## config.mk

```make
export PLATFORM = asap7
export DESIGN_NAME = rect_fill_engine
export DESIGN_NICKNAME = d
export VERILOG_FILES = /design/src/rtl/fill_pkg.sv /design/src/rtl/rect_scan_counter.sv /design/src/rtl/rect_fill_engine.sv
export SDC_FILE = /design/constraint.sdc
export NUM_CORES = 1
export LEC_CHECK = 0
export BUFFER_PORTS_ARGS = -buffer_cell BUFx2_ASAP7_75t_R
export CAP_MARGIN = 20
export CORE_AREA = 1 1 15 13.8
export CORNER = TC
export CTS_CLUSTER_DIAMETER = 50
export DETAILED_ROUTE_END_ITERATION = 8
export DIE_AREA = 0 0 16 14.8
export GPL_ROUTABILITY_DRIVEN = 0
export PLACE_DENSITY = 0.65
export SYNTH_ARGS = -nofsm -noshare
export SYNTH_HDL_FRONTEND = slang
export SYNTH_SLANG_ARGS = --single-unit
export TNS_END_PERCENT = 1
```

## constraint.sdc

```tcl
# times in ps, capacitances in fF
create_clock -name clk -period 1220 [get_ports clk]
set_input_delay 122 -clock clk [delete_from_list [all_inputs] [get_ports clk]]
set_output_delay 122 -clock clk [all_outputs]
set_load 0.5 [all_outputs]
```

## src/rtl/fill_pkg.sv

```systemverilog
// Shared encodings for the rectangle fill engine: pattern modes, FSM states and
// 3-bit RGB colour constants for the VGA adapter.
package fill_pkg;

    localparam logic [1:0] MODE_SOLID     = 2'b00;
    localparam logic [1:0] MODE_COLSTRIPE = 2'b01;
    localparam logic [1:0] MODE_ROWSTRIPE = 2'b10;
    localparam logic [1:0] MODE_CHECKER   = 2'b11;

    typedef enum logic [1:0] {
        StIdle = 2'b00,
        StDraw = 2'b01,
        StDone = 2'b10
    } fill_state_e;

    // {R, G, B}
    localparam logic [2:0] BLACK  = 3'b000;
    localparam logic [2:0] BLUE   = 3'b001;
    localparam logic [2:0] GREEN  = 3'b010;
    localparam logic [2:0] YELLOW = 3'b110;
    localparam logic [2:0] RED    = 3'b100;
    localparam logic [2:0] WHITE  = 3'b111;

endpackage

```

## src/rtl/rect_scan_counter.sv

```systemverilog
// Raster scan counter for the fill engine: xc runs fastest over 0..w-1, then yc over 0..h-1.
// Exposes the post-advance values so the top can register the upcoming pixel.
module rect_scan_counter #(
    parameter int unsigned XW = 8,
    parameter int unsigned YW = 7
) (
    input  logic          clk,
    input  logic          reset,
    input  logic          init,
    input  logic          advance,
    input  logic [XW-1:0] w,
    input  logic [YW-1:0] h,
    output logic [XW-1:0] xc_next,
    output logic [YW-1:0] yc_next,
    output logic          last
);

    localparam logic [XW-1:0] XOne = 1;
    localparam logic [YW-1:0] YOne = 1;

    logic [XW-1:0] xc_q;
    logic [YW-1:0] yc_q;
    logic          row_end;

    always_comb begin
        row_end = (xc_q == w - XOne);
        xc_next = row_end ? '0 : xc_q + XOne;
        yc_next = row_end ? yc_q + YOne : yc_q;
        last    = row_end && (yc_q == h - YOne);
    end

    always_ff @(posedge clk) begin
        if (reset) begin
            xc_q <= '0;
            yc_q <= '0;
        end else if (init) begin
            xc_q <= '0;
            yc_q <= '0;
        end else if (advance) begin
            xc_q <= xc_next;
            yc_q <= yc_next;
        end
    end

endmodule

```

## src/rtl/rect_fill_engine.sv

```systemverilog
// Rectangle fill engine: one registered pixel per clock in raster order with four colour
// patterns. Define RECT_FILL_CLIP_EN to suppress plot for pixels outside the visible screen.
module rect_fill_engine
    import fill_pkg::*;
#(
    parameter int unsigned XW            = 8,
    parameter int unsigned YW            = 7,
    parameter int unsigned CW            = 3,
    parameter int unsigned SCREEN_WIDTH  = 160,
    parameter int unsigned SCREEN_HEIGHT = 120
) (
    input  logic          clk,
    input  logic          resetb,
    input  logic          start,
    input  logic [XW-1:0] x0,
    input  logic [YW-1:0] y0,
    input  logic [XW-1:0] w,
    input  logic [YW-1:0] h,
    input  logic [CW-1:0] colour_in,
    input  logic [1:0]    mode,
    output logic [XW-1:0] x,
    output logic [YW-1:0] y,
    output logic [CW-1:0] colour,
    output logic          plot,
    output logic          busy,
    output logic          done
);

`ifdef RECT_FILL_CLIP_EN
    localparam bit ClipEn = 1'b1;
`else
    localparam bit ClipEn = 1'b0;
`endif

    localparam logic [XW:0] XLimit = SCREEN_WIDTH[XW:0];
    localparam logic [YW:0] YLimit = SCREEN_HEIGHT[YW:0];

    fill_state_e state_q, state_d;

    logic [XW-1:0] x0_q, w_q;
    logic [YW-1:0] y0_q, h_q;
    logic [CW-1:0] base_q;
    logic [1:0]    mode_q;

    logic [XW-1:0] x_q;
    logic [YW-1:0] y_q;
    logic [CW-1:0] colour_q;
    logic          plot_q, busy_q, done_q;

    logic          latch_cmd, load_pix, cnt_init, cnt_advance;
    logic [XW-1:0] xc_next;
    logic [YW-1:0] yc_next;
    logic          last;

    logic [XW-1:0] src_x0, src_xc;
    logic [YW-1:0] src_y0, src_yc;
    logic [CW-1:0] src_base;
    logic [1:0]    src_mode;

    logic [XW-1:0] pix_x;
    logic [YW-1:0] pix_y;
    logic [CW-1:0] pix_colour;
    logic          pix_vis;

    rect_scan_counter #(
        .XW (XW),
        .YW (YW)
    ) u_scan (
        .clk     (clk),
        .reset   (resetb),
        .init    (cnt_init),
        .advance (cnt_advance),
        .w       (w_q),
        .h       (h_q),
        .xc_next (xc_next),
        .yc_next (yc_next),
        .last    (last)
    );

    // Pixel source is the live inputs on the accepting cycle so the first pixel can be
    // registered in the same edge that samples start.
    always_comb begin
        state_d     = state_q;
        latch_cmd   = 1'b0;
        load_pix    = 1'b0;
        cnt_init    = 1'b0;
        cnt_advance = 1'b0;
        src_x0      = x0_q;
        src_y0      = y0_q;
        src_base    = base_q;
        src_mode    = mode_q;
        src_xc      = xc_next;
        src_yc      = yc_next;
        unique case (state_q)
            StIdle: begin
                if (start) begin
                    latch_cmd = 1'b1;
                    cnt_init  = 1'b1;
                    if (w != '0 && h != '0) begin
                        state_d  = StDraw;
                        load_pix = 1'b1;
                        src_x0   = x0;
                        src_y0   = y0;
                        src_base = colour_in;
                        src_mode = mode;
                        src_xc   = '0;
                        src_yc   = '0;
                    end else begin
                        state_d = StDone;
                    end
                end
            end
            StDraw: begin
                if (last) begin
                    state_d = StDone;
                end else begin
                    load_pix    = 1'b1;
                    cnt_advance = 1'b1;
                end
            end
            StDone:  state_d = StIdle;
            default: state_d = StIdle;
        endcase
    end

    always_comb begin
        pix_x      = src_x0 + src_xc;
        pix_y      = src_y0 + src_yc;
        pix_colour = src_base;
        unique case (src_mode)
            MODE_SOLID:     pix_colour = src_base;
            MODE_COLSTRIPE: pix_colour = src_base + src_xc[CW-1:0];
            MODE_ROWSTRIPE: pix_colour = src_base + src_yc[CW-1:0];
            MODE_CHECKER:   pix_colour = (src_xc[0] ^ src_yc[0]) ? ~src_base : src_base;
            default:        pix_colour = src_base;
        endcase
        // Unwrapped sums so coordinates past 2^XW / 2^YW still count as off-screen.
        pix_vis = !ClipEn ||
                  ((({1'b0, src_x0} + {1'b0, src_xc}) < XLimit) &&
                   (({1'b0, src_y0} + {1'b0, src_yc}) < YLimit));
    end

    always_ff @(posedge clk) begin
        if (resetb) begin
            state_q  <= StIdle;
            x0_q     <= '0;
            y0_q     <= '0;
            w_q      <= '0;
            h_q      <= '0;
            base_q   <= '0;
            mode_q   <= '0;
            x_q      <= '0;
            y_q      <= '0;
            colour_q <= '0;
            plot_q   <= 1'b0;
            busy_q   <= 1'b0;
            done_q   <= 1'b0;
        end else begin
            state_q <= state_d;
            if (latch_cmd) begin
                x0_q   <= x0;
                y0_q   <= y0;
                w_q    <= w;
                h_q    <= h;
                base_q <= colour_in;
                mode_q <= mode;
            end
            if (load_pix) begin
                x_q      <= pix_x;
                y_q      <= pix_y;
                colour_q <= pix_colour;
            end
            plot_q <= load_pix && pix_vis;
            busy_q <= (state_d != StIdle);
            done_q <= (state_d == StDone);
        end
    end

    assign x      = x_q;
    assign y      = y_q;
    assign colour = colour_q;
    assign plot   = plot_q;
    assign busy   = busy_q;
    assign done   = done_q;

endmodule

```

==> results of run 1 <==
==> cell usage after synthesis (all sizes together), types with 12 or more instances <==
cell type  count  area share (%)
DFFHQN        71              27
OA211         66              10
INV           59             3.4
NAND2         57             6.6
BUF           43             4.7
AO21          36             4.1
XNOR2         36             7.7
OR3           29             3.3
AND3          27             3.2
OA21          23             3.1
OR2           23             2.6
AND2          20             2.4
NOR2          19             2.3
XOR2          17             3.6
OR4           12             1.6
==> how the worst max path moves through the flow <==
stage          slack (ps)  depth (start not counted)        from         to
2_1_floorplan         658                         14        w[3]  colour[2]
3_3_place_gp          624                         10       start       x[7]
3_5_place_dp          616                         10       start       x[7]
4_1_cts               682                          9  state_q[1]       x[7]
5_1_grt               665                          9  state_q[1]       x[7]
6_report              678                         10       start       x[7]
==> power by group through the flow <==
| stage | combinational, mW | sequential, mW | clock (mW) |
|---|---|---|---|
| 2_1_floorplan | 0.0485 | 0.0827 | 0 |
| 3_3_place_gp | 0.0544 | 0.0835 | 0 |
| 3_5_place_dp | 0.0551 | 0.0836 | 0 |
| 4_1_cts | 0.0552 | 0.0809 | 0.0456 |
| 5_1_grt | 0.0579 | 0.0812 | 0.0478 |
| 6_report | 0.0551 | 0.0809 | 0.0444 |
==> kinds of logic after synthesis <==
group / Yosys count / synth area share, %
compound gates: 173 / 26.5
fa+ha+maj: 4 / 0.783
buf+inv: 102 / 8.12
simple gates: 211 / 26.2
flops: 71 / 27.1
xor+xnor: 53 / 11.3
==> routing by layer <==
layer	vias to the layer above	GRT usage, %
M6	0	0
M3	260	15.0
M7	-	0
M1	2190	-
M2	2926	20.9
M5	0	1.94
M4	32	2.26
==> sequential cells by signal, summed over array words and instances (netlist names) <==
name,flops
h_q,7
y0_q,7
w_q,8
u_scan.xc_q,8
u_scan.yc_q,7
mode_q,2
colour,3
busy,1
plot,1
state_q,1
x0_q,8
x,8
base_q,3
y,7
==> cells in the final DEF, fill, tap and decap left out, types with 4 or more instances in the layout <==
cell type,Yosys,routed
AND2x2,19,19
AND3x1,26,26
AND4x1,9,9
AO21x1,35,35
AO221x1,5,5
AO22x1,4,4
AOI211x1,6,6
AOI21x1,6,6
BUFx2,35,60
BUFx4,0,9
DFFHQNx1,71,71
INVx1,58,58
NAND2x1,56,56
NOR2x1,18,18
NOR3x1,6,6
OA211x2,66,66
OA21x2,23,23
OAI21x1,11,11
OR2x2,23,23
OR3x1,28,28
OR4x1,12,12
XNOR2x1,7,7
XNOR2x2,29,29
XOR2x2,17,17
==> layout make-up <==
| cell class | instances | area share, % |
|---|---|---|
| inverter | 59 | 3.19 |
| sequential | 71 | 25.4 |
| multi-input combinational | 441 | 60.7 |
| clock buffer | 14 | 1.85 |
| tap | 94 | 3.37 |
| timing repair buffer | 60 | 5.41 |
==> metrics by stage <==
stage,util [%],power [mW],hold WS [ps],std cells
3_3_place_gp,45.2,0.138,58.1,725
6_report,46.0,0.180,59.0,739
3_5_place_dp,45.2,0.139,59.0,725
2_1_floorplan,-,0.131,56.4,614
4_1_cts,46.0,0.182,59.1,739
5_1_grt,46.0,0.187,62.3,739
==> impl_metrics.ini, run 1 <==
[power]
pwr-share-comb_pct = 30.6
p_leak_nw = 69.3
power.switching_uw = 55.5
irDropWorstVdd_mv = 0.735
p_int_uw = 125
p_per_area_mw_per_mm2 = 2220
p_seq_share_pct = 44.8
p_clk_share_pct = 24.6
swShare_pct = 30.7

[grt]
first_global_vias = 5021
grt_usage_pct = 8.24
grt_pass1_wl_um = 2500
grt_max_degree = 61
grt_overflow = 0

[die]
fp.coreArea_um2 = 177
ioPinCount = 59
start_util_pct = 43.2
rows = 47
die_width_um = 16
dieArea_um2 = 237
chipHeight_um = 14.8

[timing]
drv_slew = 0
maxSlewHeadroom_pct = 14.9
rsz0062_at_grt = false
post-route-worst-setup-slack_ps = 678
period_share_pct = 44.4
tightestPinTransition_ps = 272
tns_ps = 0
final.setup_skew_ps = 4.19
hold_viol = 0
final-setup-viol-count = 0
timing.final.crit_period_ps = 542
fmax_mhz = 1840

[worst_hold_path]
hp-start = x[0]
whs_path_depth = 1
hold_path_end = x[0]
hp-class = reg -> reg

[critical_path]
cp_cell_sequence = BUFx2 -> AND3x1 -> NAND2x1 -> AND2x2 -> AO32x1 -> OR3x1 -> OR5x1 -> OA211x2 -> XNOR2x1 -> OA211x2
path_max_fanout = 34
crit_family = simple AND/OR/NAND/NOR gates
max_stage_delay_ps = 112
crit_buf_inv = 1
crit_path_start_kind = primary input
criticalPathCategory = in -> reg
cpMostUsedCell = OA211x2
r2r-start = state_q[1]
crit_slowest_cell = NAND2x1
worstPathArrival_ps = 599
required_ps = 1277
rrSetupSlack_ps = 680
reg2reg_to = x[7]
endpoint_kind = flip-flop
reg2reg_depth = 9

[clocking]
cts_hold_buf = 0
clkSinkCount = 71
cts-root-buf = BUFx4
cts_max_path_buffers = 2
cts_inserted_buffers = 9
htreeDepth = 3
clk_pin_slew_ps = 21
post_cts_resized = 0
clock_latency_ps = 64
postCtsSetupBuffers = 0
cts_tree = built

[finish]
fin_area_um2 = 81.4
areaGrowthSynthToFinish_pct = 6.61
num_antenna_cells = 0
register_area_um2 = 20.7
nNetsFinal = 681
drive_gt1_share_pct = 42.2
multi_input_area_um2 = 49.4
nFillCells = 918

[route]
top_layer_used = M5
m3_length_um = 705
postRouteAntennaNets = 0
vias = 5408
dr.pass1.iters = 4
post_drt_wl_per_cell_um = 2.13
detail_route.iter0.violations = 180
wirelength_um = 1570
drt-m2-wl_um = 714
routed_via_density = 7.32
drc = 0
m4_length_um = 120

[synth]
synth_area_um2 = 76.3
postSynthCellCount = 614
yosysSeqAreaShare_pct = 27.1
ys.flop_type = DFFHQNx1
synth-seq-cells = 71
synthesis.nets = 653
synthDistinctLibCells = 48
synthArstFlopShare_pct = 0
avgSynthCellArea_um2 = 0.124
yosysWarnings = 1

[placement]
dpl_cell_area_um2 = 79.9
dp_hpwl_um = 1170
post-place-ws_ps = 616
io_buffers = 58

[run_status]
status = finished, final reports clean

[run]
drv_cap = 0
(Power assumes the default switching activity.)
==> run 2, diff against run 1 <==
PLACE_DENSITY = 0.67   (was 0.65)
clock period = 435 ps   (was 1220 ps; I/O delays follow)
==> run 2 against run 1 <==
Effect of this change: the flow now finishes with violations (negative setup slack); clock skew down 0.33 ps; routed wire length grew 3.0%; final cell count grew 8.9%; via count grew 5.7%; die area did not move; global-route usage increased by 0.30 points; non-clock buffer count rose by 66; critical path depth is 4 higher; setup slack got worse by 700 ps; first-iteration DRC count down 19%; worst hold slack got worse by 51 ps; flip-flop and latch count stayed put; critical endpoint is now colour[2]; largest power group unchanged.
==> impl_metrics.ini, run 2 (same netlist as run 1, synthesis figures left out) <==
[finish]
nNetsFinal = 747
drive_gt1_share_pct = 48.1
num_antenna_cells = 0
mostFrequentLayoutCell = DFFHQNx1
final_cell_mix = DFFHQNx1 (71), OA211x2 (66), BUFx2 (61), INVx1 (58), BUFx3 (56)
nFillCells = 946
areaGrowthSynthToFinish_pct = 15.3

[timing]
tns_ps = -72.8
fmax_mhz = 2200
tightestPinTransition_ps = 171
hold_viol = 0
period_share_pct = 105
post-route-worst-setup-slack_ps = -19.9
final-setup-viol-count = 7
rsz0062_at_grt = true
drv_slew = 0
timing.final.crit_period_ps = 455
final.setup_skew_ps = 3.86
maxSlewHeadroom_pct = 46.6

[route]
dr.pass1.iters = 4
drc = 0
post_drt_wl_per_cell_um = 2.01
routed_via_density = 7.10
postRouteAntennaNets = 0
m4_length_um = 145
detail_route.iter0.violations = 145
wirelength_um = 1620
m3_length_um = 740
drt-m2-wl_um = 702
vias = 5715

[power]
p_per_area_mw_per_mm2 = 6040
p_leak_nw = 81.7
irDropWorstVdd_mv = 2.12

[clocking]
cts_hold_buf = 0
cts_tree = built
cts-root-buf = BUFx4
clock_latency_ps = 64
clkSinkCount = 71
cts_max_path_buffers = 2
htreeDepth = 3
cts_inserted_buffers = 9
clk_pin_slew_ps = 21

[die]
dieArea_um2 = 237
fp.coreArea_um2 = 177
die_width_um = 16
chipHeight_um = 14.8
start_util_pct = 43.2
ioPinCount = 59
rows = 47

[critical_path]
reg2reg_depth = 14
endpoint_kind = flip-flop
required_ps = 487
path_max_fanout = 5
r2r-start = w_q[1]
crit_path_start_kind = flip-flop
worstPathArrival_ps = 507
criticalPathCategory = reg -> reg
critPathLaunch = w_q[1]

[grt]
grt_overflow = 0
grt_pass1_wl_um = 2610
grt_max_degree = 60
first_global_vias = 5383
grt_usage_pct = 8.54

[placement]
post-place-ws_ps = -21.4
io_buffers = 58
dp_hpwl_um = 1270

[run_status]
violations = negative setup slack
status = complete, but fails checks

[worst_hold_path]
whs_path_depth = 2
hp-start = resetb
hp-class = in -> reg

[run]
drv_cap = 0
## run 2: critical path, cell delays in order (launching register included)
cell and delay [ps]:
DFFHQNx1 69, BUFx3 26, NAND2x1 12, OR4x1 39, AO32x1 38, OR2x2 35, OA21x2 30, AOI21x1 16
AO21x1 21, AND3x1 29, FAx1 21, XOR2x2 30, OA21x2 24, XOR2x2 32, OA21x2 20
## run 2: what timing repair did
action / CTS / global route
pin swaps: 5 / 5
gates resized for setup: 2 / 6
setup endpoints to repair: 11 / 19
setup buffers: 0 / 1
## run 2: path summary, 6_finish.rpt
kind,slack (ps),end
setup / recovery,-20,colour[2]
hold / removal,8,x[0]
setup reg to reg,-20,colour[2]
hold reg to reg,58,y[0]
## run 2: layout make-up
type | count | area, um^2 | area share [%]
Clock buffer | 14 | 1.55 | 1.76
Inverter | 59 | 2.60 | 2.95
Multi-Input combinational cell | 441 | 49.6 | 56.3
Sequential cell | 71 | 20.7 | 23.5
Tap cell | 94 | 2.74 | 3.11
Timing Repair Buffer | 126 | 10.9 | 12.4
## run 2: per-stage QoR
stage | std cells | power, mW | util, % | hold WS [ps] | cell area [um^2]
after floorplan | 614 | 0.370 | - | 56.4 | 76.6
final | 805 | 0.532 | 49.8 | 7.55 | 88.0
after global placement | 790 | 0.407 | 48.7 | 58.1 | 86.2
after detailed placement | 790 | 0.409 | 48.7 | 59.3 | 86.2
after CTS | 804 | 0.533 | 49.6 | 6.09 | 87.8
after global routing | 805 | 0.550 | 49.8 | 6.59 | 88.0
## run 2: routing by layer
| layer | track usage (%) | up-vias | share of wire [%] |
|---|---|---|---|
| M7 | 0 | - | 0 |
| M6 | 0 | 0 | 0 |
| M5 | 1.87 | 0 | 2.0 |
| M4 | 2.55 | 23 | 9.0 |
| M3 | 16.1 | 291 | 46 |
| M2 | 21.0 | 3077 | 43 |
| M1 | - | 2324 | - |
## run 2: report_power, final
| group | internal, mW | total, mW | switching, mW |
|---|---|---|---|
| sequential | 0.212 | 0.225 | 0.0130 |
| combinational | 0.0961 | 0.178 | 0.0820 |
| clock | 0.0630 | 0.128 | 0.0652 |
==> run 3, diff against run 2 <==
CORE_AREA = 1 1 14.9 13.7   (was 1 1 15 13.8)
DIE_AREA = 0 0 15.9 14.7   (was 0 0 16 14.8)
PLACE_DENSITY = 0.68   (was 0.67)
REMOVE_ABC_BUFFERS = 1   (was not set)
==> run 3 against run 2 <==
Effect of this change: the flow still finishes with violations (negative setup slack); clock skew shrank 0.25 ps; sequential share of layout area shrank 0.16 points; power grew 1.2%; final cell count is 0.99% higher; register-to-register slack improved by 6 ps; routed wire length rose by 0.68%; global-route usage up 0.15 points; combinational power hardly changed; flip-flop and latch count did not move; clock power rose by 5%; sequential power about the same; worst hold slack worse by 3.4 ps.
==> impl_metrics.ini, run 3 (same netlist as run 1, synthesis figures left out) <==
[clocking]
clk_pin_slew_ps = 23
cts_max_path_buffers = 2
clock_latency_ps = 64
cts-root-buf = BUFx4
htreeDepth = 3
cts_hold_buf = 0
cts_tree = built
cts_inserted_buffers = 9
clkSinkCount = 71

[finish]
instances_no_fill = 813
drive_gt1_share_pct = 48.5
nFillCells = 894
num_antenna_cells = 0
nNetsFinal = 756
final_cell_mix = DFFHQNx1 (71), OA211x2 (66), BUFx3 (66), BUFx2 (59), INVx1 (58)
multi_input_area_um2 = 49.5
register_area_um2 = 20.7
areaGrowthSynthToFinish_pct = 16.1
fin_area_um2 = 88.7
postLayoutCoreUtil_pct = 51.6
mostFrequentLayoutCell = DFFHQNx1

[critical_path]
critPathLaunch = w_q[1]
path_max_fanout = 6
crit_buf_inv = 1
max_stage_delay_ps = 71
crit_slowest_cell = DFFHQNx1
crit_family = simple AND/OR/NAND/NOR gates
crit_path_start_kind = flip-flop
endpoint_kind = flip-flop
required_ps = 488
criticalPathCategory = reg -> reg
r2r-start = w_q[1]
cp_cell_sequence = AND4x2 -> NOR3x1 -> AOI211x1 -> BUFx3 -> NOR2x2 -> NAND2x1 -> XNOR2x2 -> AO21x1 -> AND2x2 -> FAx1 -> XOR2x2 -> OA21x2 -> XOR2x2 -> OA21x2
worstPathArrival_ps = 502

[worst_hold_path]
hp-start = resetb
hp-class = in -> reg

[timing]
maxSlewHeadroom_pct = 38.8
post-route-worst-setup-slack_ps = -13.8
tns_ps = -62.6
hold_viol = 0
timing.final.crit_period_ps = 449
period_share_pct = 103
fmax_mhz = 2230
rsz0062_at_grt = true
whs_ps = 4.20
final.setup_skew_ps = 3.61
drv_slew = 0
tightestPinTransition_ps = 196
final-setup-viol-count = 7

[route]
postRouteAntennaNets = 0
routed_via_density = 7.26
wirelength_um = 1630
dr.pass1.iters = 3
post_drt_wl_per_cell_um = 2.01
detail_route.iter0.violations = 143
vias = 5900
drc = 0

[power]
p_clk_share_pct = 25.1
swShare_pct = 30.7
p_int_uw = 373
power.total_uw = 538
power.switching_uw = 165
p_per_area_mw_per_mm2 = 6070
irDropWorstVdd_mv = 1.58
p_leak_nw = 83.1
p_seq_share_pct = 41.8
pwr-share-comb_pct = 33.1

[die]
chipHeight_um = 14.7
fp.coreArea_um2 = 172
dieArea_um2 = 234
die_width_um = 15.9
rows = 46
start_util_pct = 44.5
ioPinCount = 59

[run]
drv_cap = 0

[placement]
io_buffers = 58
post-place-ws_ps = -22.4
dp_hpwl_um = 1260
dpl_cell_area_um2 = 86.6
dp_cells = 794

[grt]
grt_overflow = 0
grt_pass1_wl_um = 2600
grt_max_degree = 60
first_global_vias = 5344
grt_usage_pct = 8.68

[run_status]
violations = negative setup slack
status = complete, but fails checks
## run 3: cell count changes in the layout (fill, tap and decap cells not counted), sizes merged
cell  before  now
BUF      140  148
INV       59   61
## run 3: power by group through the flow
stage | registers [mW] | logic, mW | clock network [mW]
floorplan | 0.233 | 0.127 | 0
global placement | 0.233 | 0.174 | 0
detailed placement | 0.233 | 0.176 | 0
CTS | 0.225 | 0.178 | 0.137
global route | 0.226 | 0.186 | 0.143
finish | 0.225 | 0.178 | 0.135
## run 3: final cells by class
cell class,count,area share [%]
flip-flops and latches,71,23.4
repair buffers,135,13.0
inverters,59,2.93
clock inverters,2,0.164
multi-input cells,441,55.8
well taps,92,3.03
clock buffers,13,1.71
## run 3: worst reg2reg max path, stage by stage (launching register included)
cell,delay (ps)
DFFHQNx1,71
AND4x2,53
NOR3x1,18
AOI211x1,22
BUFx3,24
NOR2x2,17
NAND2x1,23
XNOR2x2,37
AO21x1,20
AND2x2,21
FAx1,25
XOR2x2,32
OA21x2,24
XOR2x2,32
OA21x2,20
## run 3: metal layers
layer | GRT usage, % | vias up | wire [um]
M7 | 0 | - | 0
M2 | 21.2 | 3218 | 701
M4 | 2.92 | 35 | 138
M6 | 0 | 0 | 0
M5 | 1.80 | 0 | 33
M1 | - | 2345 | -
M3 | 16.4 | 302 | 757
## run 3: worst paths after layout
path / endpoint / slack (ps) / depth (start not counted)
setup / recovery: colour[2] / -14 / 14
hold / removal: y[0] / 4 / 2
setup reg to reg: colour[2] / -14 / 14
hold reg to reg: x[0] / 58 / 1
## run 3: what timing repair did
action	4_1_cts	5_1_grt
resized for setup	3	1
setup buffers	3	1
endpoints found under the setup margin	9	18
pin swaps	14	2
